### config.mk
export PLATFORM = asap7
export DESIGN_NAME = rx_serial_flat
export DESIGN_NICKNAME = d
export VERILOG_FILES = /design/src/rtl/uart_pkg.sv /design/src/rtl/rx_serial_if.sv /design/src/rtl/rx_serial.sv /design/src/flat_wrapper.sv
export SDC_FILE = /design/constraint.sdc
export NUM_CORES = 1
export LEC_CHECK = 0
export BUFFER_PORTS_ARGS = -buffer_cell BUFx2_ASAP7_75t_R
export CELL_PAD_IN_SITES_DETAIL_PLACEMENT = 0
export CELL_PAD_IN_SITES_GLOBAL_PLACEMENT = 2
export CORE_UTILIZATION = 40
export CORNER = BC
export CTS_CLUSTER_SIZE = 20
export DETAILED_ROUTE_END_ITERATION = 6
export PLACE_DENSITY = 0.9
export SETUP_SLACK_MARGIN = 2.0
export SYNTH_ARGS = -nofsm -noshare
export SYNTH_HDL_FRONTEND = slang
export SYNTH_SLANG_ARGS = --single-unit
export TNS_END_PERCENT = 10
### constraint.sdc
# times in ps, capacitances in fF
create_clock -name clk -period 340 [get_ports clk]
set_input_delay 68 -clock clk [delete_from_list [all_inputs] [get_ports clk]]
set_output_delay 68 -clock clk [all_outputs]
set_load 2 [all_outputs]
### src/rtl/uart_pkg.sv
// ------------------------------------------------------------------
// uart_pkg : constants shared by the framed-link transmitter and receiver
// Rev 1.0
// ------------------------------------------------------------------
`default_nettype none

package uart_pkg;

  localparam int DEF_N_DADO  = 4;
  localparam int DEF_N_INSTR = 4;
  localparam int FRAME_BITS  = DEF_N_DADO + DEF_N_INSTR;

  typedef enum logic [1:0] {
    OCIOSO  = 2'd0,
    RECEBE  = 2'd1,
    PARADA  = 2'd2,
    AGUARDA = 2'd3
  } state_t;

endpackage

`default_nettype wire

### src/rtl/rx_serial_if.sv
// ------------------------------------------------------------------
// rx_serial_if : serial line in, deframed fields and strobes out
// Rev 1.0
// ------------------------------------------------------------------
`default_nettype none

interface rx_serial_if #(
  parameter int N_DADO  = 4,
  parameter int N_INSTR = 4
);

  logic               info_entrada;
  logic [N_DADO-1:0]  dado;
  logic [N_INSTR-1:0] instrucao;
  logic               valido;
  logic               erro;
  logic               ocupado;

  modport master (
    input  info_entrada,
    output dado, instrucao, valido, erro, ocupado
  );

  modport slave (
    output info_entrada,
    input  dado, instrucao, valido, erro, ocupado
  );

endinterface

`default_nettype wire

### src/rtl/rx_serial.sv
// ------------------------------------------------------------------
// rx_serial : single-wire framed receiver, one bit per clk, LSB first
// Rev 1.0
// ------------------------------------------------------------------
`default_nettype none

module rx_serial
  import uart_pkg::*;
#(
  parameter int N_DADO  = DEF_N_DADO,
  parameter int N_INSTR = DEF_N_INSTR
) (
  input  logic         clk,
  input  logic         rst,
  rx_serial_if.master  bus
);

  localparam int             NBITS = N_DADO + N_INSTR;
  localparam int             CW    = $clog2(NBITS + 1);
  localparam logic [CW-1:0]  LAST  = CW'(NBITS - 1);

  state_t             state, state_nxt;
  logic [CW-1:0]      cnt, cnt_nxt;
  logic [NBITS-1:0]   shreg, shreg_nxt;
  logic [N_DADO-1:0]  dado_q, dado_nxt;
  logic [N_INSTR-1:0] instr_q, instr_nxt;
  logic               valido_q, valido_nxt;
  logic               erro_q, erro_nxt;
  logic               ocupado_q, ocupado_nxt;

  always_ff @(posedge clk or negedge rst) begin
    if (!rst) begin
      state     <= OCIOSO;
      cnt       <= '0;
      shreg     <= '0;
      dado_q    <= '0;
      instr_q   <= '0;
      valido_q  <= 1'b0;
      erro_q    <= 1'b0;
      ocupado_q <= 1'b0;
    end else begin
      state     <= state_nxt;
      cnt       <= cnt_nxt;
      shreg     <= shreg_nxt;
      dado_q    <= dado_nxt;
      instr_q   <= instr_nxt;
      valido_q  <= valido_nxt;
      erro_q    <= erro_nxt;
      ocupado_q <= ocupado_nxt;
    end
  end

  always_comb begin
    state_nxt  = state;
    cnt_nxt    = cnt;
    shreg_nxt  = shreg;
    dado_nxt   = dado_q;
    instr_nxt  = instr_q;
    valido_nxt = 1'b0;
    erro_nxt   = 1'b0;

    case (state)
      OCIOSO: begin
        if (!bus.info_entrada) begin
          state_nxt = RECEBE;
          cnt_nxt   = '0;
        end
      end
      RECEBE: begin
        // right shift: after NBITS shifts the first received bit sits at bit 0
        shreg_nxt = {bus.info_entrada, shreg[NBITS-1:1]};
        cnt_nxt   = cnt + CW'(1);
        if (cnt == LAST) state_nxt = PARADA;
      end
      PARADA: begin
        if (bus.info_entrada) begin
          dado_nxt   = shreg[N_DADO-1:0];
          instr_nxt  = shreg[NBITS-1:N_DADO];
          valido_nxt = 1'b1;
          state_nxt  = OCIOSO;
        end else begin
          erro_nxt  = 1'b1;
          state_nxt = AGUARDA;
        end
      end
      AGUARDA: begin
        // wait for the line to return high so a stuck-low line cannot re-arm
        if (bus.info_entrada) state_nxt = OCIOSO;
      end
      default: state_nxt = OCIOSO;
    endcase

    ocupado_nxt = (state_nxt != OCIOSO);
  end

  assign bus.dado      = dado_q;
  assign bus.instrucao = instr_q;
  assign bus.valido    = valido_q;
  assign bus.erro      = erro_q;
  assign bus.ocupado   = ocupado_q;

endmodule

`default_nettype wire

### src/flat_wrapper.sv
// flat-port wrapper written by rule: the top's interface ports become plain ports
module rx_serial_flat import uart_pkg::*;
#(
  parameter int N_DADO  = DEF_N_DADO,
  parameter int N_INSTR = DEF_N_INSTR
)
  (clk, rst, bus_info_entrada, bus_dado, bus_instrucao, bus_valido, bus_erro, bus_ocupado);
  rx_serial_if #(.N_DADO(N_DADO), .N_INSTR(N_INSTR)) bus_i ();
  input  logic clk;
  input  logic rst;
  input wire logic [$bits(bus_i.info_entrada)-1:0] bus_info_entrada;
  output wire logic [$bits(bus_i.dado)-1:0] bus_dado;
  output wire logic [$bits(bus_i.instrucao)-1:0] bus_instrucao;
  output wire logic [$bits(bus_i.valido)-1:0] bus_valido;
  output wire logic [$bits(bus_i.erro)-1:0] bus_erro;
  output wire logic [$bits(bus_i.ocupado)-1:0] bus_ocupado;
  assign bus_i.info_entrada = bus_info_entrada;
  assign bus_dado = bus_i.dado;
  assign bus_instrucao = bus_i.instrucao;
  assign bus_valido = bus_i.valido;
  assign bus_erro = bus_i.erro;
  assign bus_ocupado = bus_i.ocupado;
  rx_serial #(.N_DADO(N_DADO), .N_INSTR(N_INSTR)) u_core (.clk(clk), .rst(rst), .bus(bus_i));
endmodule
==> out/results.ini, run 1 <==
[synthesis]
synth.top_cell.area_share_pct = 55.27
syn_inst = 104
yosysSeqAreaShare_pct = 55.27
synth_area_leaders = DFFASRHQNx1, AOI21x1, AND3x1
syn_area_um2 = 17.15
synth_seq_cells = 25
avgSynthCellArea_um2 = 0.1649
yosysUniqueCellTypes = 21
yosysTopAreaCell = DFFASRHQNx1
yosys_warnings = 1

[pwr]
ir_drop_mv = 6.559
power_frac_comb_pct = 40.1
p_sw_mw = 0.2101
power_density_mw_per_mm2 = 26330
leakage_nw = 8.442
clock_power_share_pct = 12.3
switching_share_pct = 39.55
pwr-share-seq_pct = 47.6
p_int_mw = 0.3212

[hold_path]
hp-class = in2async

[sta]
setup_viol = 0
fin_skew_ps = 2.942
min_period_ps = 186.8
hold_ws_ps = 38.21
tns_ps = 0
hold_viol = 0
rsz0062_at_grt = no
worstMarginPinSlew_ps = 144.4
maxSlewViolCount = 0
period_share_pct = 54.93
max_freq_mhz = 5354
slew_headroom_pct = 54.86

[worst_setup_path]
worst_r2r_path_depth = 3
arrival_ps = 213
r2r_slack_ps = 153
cp_max_fo = 25
r2r_end = u_core.cnt[1]
critPathCapture = u_core.cnt[1]
crit_type = reg2reg
r2r_start = u_core.state[1]
cp-start-kind = flip-flop
endpoint_kind = flip-flop
worst_ep_required_time_ps = 366
critPathLaunch = u_core.state[1]

[clock_network]
cts_buffers = 3
clk_pin_slew_worst_paths_ps = 31
insertion_delay_ps = 36
cts.repair.resized = 0
htree_levels = 1
hold_buffers = 0
cts_tree = done
cts_setup_buffers = 0
clock_path_buffers = 2
cts-root-buf = BUFx2
clkSinkCount = 25

[die]
start_util_pct = 42.61
rows = 23
die_area_um2 = 73.05
die_y_um = 8.547
die_x_um = 8.547
io_pins = 14
coreArea_um2 = 40.24

[finish]
fin_area_um2 = 20.18
area_delta_synth_final_pct = 17.69
seqCellArea_um2 = 9.477
multi_input_area_um2 = 6.109
drive_above_1_share_pct = 24.64
insertedDiodeCount = 0
fin_nets = 142
fill_cells = 227

[global_route]
grt_max_degree = 26
grt_pass1_vias = 917
grt_pass1_wl_um = 423
gr-usage-all-layers_pct = 4.752
gr-total-overflow = 0

[detailed_routing]
wirelength_um = 250
drt_iter0_markers = 17
wl_per_cell_um = 1.359
via_per_inst = 5.538
drc = 0
firstDrtPassIters = 2
vias = 1019
antenna_left = 0

[placed_design]
port_buffers = 13
dpl.hpwl_um = 173
placed_area_um2 = 19.73
place_congestion = 0.4633

[outcome]
status = finished, final reports clean

[flow_run]
drv_cap = 0

-- synth_stat cells, drive strengths merged --
cell type  instances
AOI21             21
DFFASRHQN         25
TIEHI              1
AND4               1
OA211              2
OA31               2
OA21               8
BUF                7
AO21               2
NOR3               2
INV               17
OR2                1
NOR2               2
AND3              10
OR3                1
NAND2              2
-- worst max-delay path, stage by stage, from the launching register on --
cell and delay (ps):
DFFASRHQNx1 105, INVx1 34, OA31x2 25, AOI21x1 10
-- routing by layer --
| metal | track usage (%) | wire [um] | vias up |
|---|---|---|---|
| M1 | - | - | 383 |
| M2 | 11.49 | 94 | 575 |
| M3 | 8.650 | 121 | 51 |
| M4 | 1.596 | 26 | 10 |
| M5 | 1.798 | 7 | 0 |
| M6 | 0 | 0 | 0 |
| M7 | 0 | 0 | - |
-- cell usage in the layout (no fill, tap or decap) --
cell	n
OA31x2	2
TIEHIx1	25
NOR2x2	1
BUFx2	16
AND3x1	10
NAND2x2	2
DFFASRHQNx1	25
INVx1	16
OA21x2	8
OA211x2	2
NOR2x1	1
OR2x2	1
NOR3x1	2
OR3x1	1
AND4x1	1
BUFx12	1
INVx2	1
AO21x1	2
AOI21x1	21
-- worst min-delay path by stage --
stage | end | slack [ps] | depth (start not counted)
floorplan | u_core.bus.dado[0] | 40 | 1
global placement | u_core.bus.dado[0] | 41 | 1
detailed placement | u_core.bus.dado[0] | 42 | 1
CTS | u_core.state[0] | 37 | 2
global route | u_core.state[0] | 38 | 2
finish | u_core.shreg[3] | 38 | 1
-- stage by stage --
| step | utilization [%] | power [mW] | instances | setup WS (ps) |
|---|---|---|---|---|
| 6_report | 50.14 | 0.5313 | 184 | 153.2 |
| 4_1_cts | 50.14 | 0.5361 | 184 | 154.3 |
| 2_1_floorplan | - | 0.4481 | 128 | 207.5 |
| 5_1_grt | 50.14 | 0.5520 | 184 | 146.4 |
| 3_5_place_dp | 49.02 | 0.4719 | 180 | 157.1 |
| 3_3_place_gp | 49.02 | 0.4692 | 180 | 159.5 |
-- cell families (layout without fill, tap and decap cells) --
family / after synthesis / in the layout / synth area share, %
AO/OA/AOI/OAI: 35 / 35 / 23.98
AND/OR/NAND/NOR: 19 / 19 / 11.65
flip-flops: 25 / 25 / 55.27
other: 1 / 25 / 0.2551
buffers and inverters: 24 / 34 / 8.844
-- power by group through the flow --
stage	registers (mW)	logic [mW]	clock network [mW]
2_1_floorplan	0.225	0.223	0
3_3_place_gp	0.256	0.213	0
3_5_place_dp	0.258	0.214	0
4_1_cts	0.254	0.215	0.0676
5_1_grt	0.258	0.224	0.0694
6_report	0.253	0.213	0.0653
-- area by class of cell --
class	count	share of cell area, %
clock buffers	4	2.240
inverters	17	3.757
multi-input cells	54	30.27
flip-flops and latches	25	46.97
well taps	46	6.647
tie cells	25	5.419
repair buffers	13	4.697
-- registers in the layout, summed over array words and instances (netlist names) --
name                  count
u_core.shreg              8
u_core.bus.dado           4
u_core.bus.instrucao      4
u_core.cnt                4
u_core.state              2
u_core.bus.erro           1
u_core.bus.ocupado        1
u_core.bus.valido         1
Note: power is estimated with default switching activity, not from simulation.
==> run 2: changes to the inputs <==
- clock period: 340 -> 190 ps (I/O delays scaled with it)
==> out/results.ini, run 2 (synthesis gave the netlist of run 1 again) <==
[die]
start_util_pct = 42.61  ; unchanged
die_y_um = 8.547  ; unchanged
coreArea_um2 = 40.24  ; unchanged
die_area_um2 = 73.05  ; unchanged
io_pins = 14  ; unchanged
die_x_um = 8.547  ; unchanged
rows = 23  ; unchanged

[placed_design]
pre_cts_slack_ps = 48.81  ; -108.2 ps
dpl.hpwl_um = 191.2  ; +11%
place_congestion = 0.4617  ; -0.35%
port_buffers = 13  ; unchanged
dpl.cell_count = 182  ; +1.1%

[worst_setup_path]
critical_path_depth = 3  ; unchanged
cpPeakStageDelay_ps = 58  ; -47 ps
arrival_ps = 171  ; -41 ps
critPathSlowestCell = DFFASRHQNx1
worst_r2r_path_depth = 3  ; unchanged
endpoint_kind = flip-flop
cp_max_fo = 13  ; -48%
cp_cell_sequence = NAND2x2 -> NOR2x2 -> AOI21x1
worst_ep_required_time_ps = 214  ; -152 ps
crit_type = reg2reg
cp_num_buf_inv = 0  ; -1
cp-start-kind = flip-flop
path_delay_family = simple AND/OR/NAND/NOR gates

[sta]
fin_skew_ps = 2.633  ; -0.3093 ps
max_freq_mhz = 6772  ; +26%
tns_ps = 0  ; unchanged
setup_viol = 0  ; unchanged
maxSlewViolCount = 0  ; unchanged
worstMarginPinSlew_ps = 79.99  ; -64.44 ps
hold_ws_ps = 7.590  ; -30.62 ps
final.setup.worst_slack_ps = 42.34  ; -110.9 ps
rsz0062_at_grt = no
period_share_pct = 77.72  ; +23 points
hold_viol = 0  ; unchanged
min_period_ps = 147.7  ; -39.11 ps
slew_headroom_pct = 75.00  ; +20 points

[pwr]
ir_drop_mv = 12.07  ; +84%
power_frac_comb_pct = 43.8  ; +3.7 points
pwr-share-seq_pct = 44.0  ; -3.6 points
clock_power_share_pct = 12.2  ; about the same
leakage_nw = 8.761  ; +3.8%
p_int_mw = 0.5839  ; +82%
switching_share_pct = 39.62  ; +0.076 points
power_density_mw_per_mm2 = 47380  ; +80%
p_sw_mw = 0.3832  ; +82%

[finish]
final_cell_mix = DFFASRHQNx1, TIEHIx1, AOI21x1
fin_nets = 144  ; +1.4%
fin_cells = 186  ; +1.1%
fill_cells = 224  ; -1.3%
largest_reg_flops = 8  ; unchanged
seqCellArea_um2 = 9.477  ; unchanged
multi_input_area_um2 = 6.109  ; unchanged
insertedDiodeCount = 0  ; unchanged
drive_above_1_share_pct = 25.71  ; +1.1 points
regMostFlops = u_core.shreg
area_delta_synth_final_pct = 19.05

[clock_network]
cts_buffers = 3  ; unchanged
cts.repair.resized = 0  ; unchanged
clk_pin_slew_worst_paths_ps = 31  ; about the same
clkSinkCount = 25  ; unchanged
htree_levels = 1  ; unchanged
insertion_delay_ps = 36  ; about the same
cts_tree = done
cts-root-buf = BUFx2
cts_setup_buffers = 0  ; unchanged
hold_buffers = 0  ; unchanged
clock_path_buffers = 2  ; unchanged

[detailed_routing]
drt_iter0_markers = 8  ; -9
wirelength_um = 266  ; +6.4%
via_per_inst = 5.344  ; -3.5%
drc = 0  ; unchanged
wl_per_cell_um = 1.430  ; +5.3%
firstDrtPassIters = 2  ; unchanged
wl_m3_um = 131  ; +8.3%
top_layer_used = M5
wl_m2_um = 103  ; +9.6%
vias = 994  ; -2.5%
m4WireLength_um = 22  ; -15%
antenna_left = 0  ; unchanged

[flow_run]
drv_cap = 0  ; unchanged

[global_route]
grt_max_degree = 26  ; unchanged
grt_pass1_vias = 1002  ; +9.3%
gr-total-overflow = 0  ; unchanged
grt_pass1_wl_um = 453  ; +7.1%
gr-usage-all-layers_pct = 5.075  ; +0.32 points

[outcome]
status = finished, final reports clean

[hold_path]
hp-class = in2async

## run 2: path summary, 6_finish.rpt
kind                             startpoint                       to  slack (ps)
max in group asynchronous               rst       u_core.bus.ocupado         163
min reg2reg                 u_core.shreg[6]  u_core.bus.instrucao[2]          42
min                                     rst          u_core.shreg[3]           8
min in group clk           bus_info_entrada          u_core.state[0]           8
max                         u_core.state[0]  u_core.bus.instrucao[2]          42
max reg2reg                 u_core.state[0]  u_core.bus.instrucao[2]          42
## run 2: layout make-up
cell class / count / share of cell area [%]
Inverter: 17 / 3.714
Multi-Input combinational cell: 54 / 29.93
Timing Repair Buffer: 15 / 5.786
Clock buffer: 4 / 2.214
Tie cell: 25 / 5.357
Tap cell: 46 / 6.571
Sequential cell: 25 / 46.43
## run 2: metal layers
layer,vias up,global-route usage [%]
M1,387,-
M2,556,11.76
M3,40,9.748
M4,11,1.537
M5,0,1.984
M6,0,0
M7,-,0
## run 2: metrics by stage
stage	util (%)	area, um^2	power (mW)
6_report	50.72	20.41	0.9672
5_1_grt	50.72	20.41	1.003
4_1_cts	50.72	20.41	0.9743
3_5_place_dp	49.60	19.96	0.8602
3_3_place_gp	49.60	19.96	0.8537
2_1_floorplan	-	18.20	0.8019
## run 2: power by group through the flow
| stage | sequential [mW] | combinational, mW | clock (mW) |
|---|---|---|---|
| floorplan | 0.403 | 0.399 | 0 |
| finish | 0.426 | 0.423 | 0.118 |
| global route | 0.434 | 0.446 | 0.123 |
| global placement | 0.433 | 0.421 | 0 |
| detailed placement | 0.434 | 0.426 | 0 |
| CTS | 0.428 | 0.427 | 0.120 |
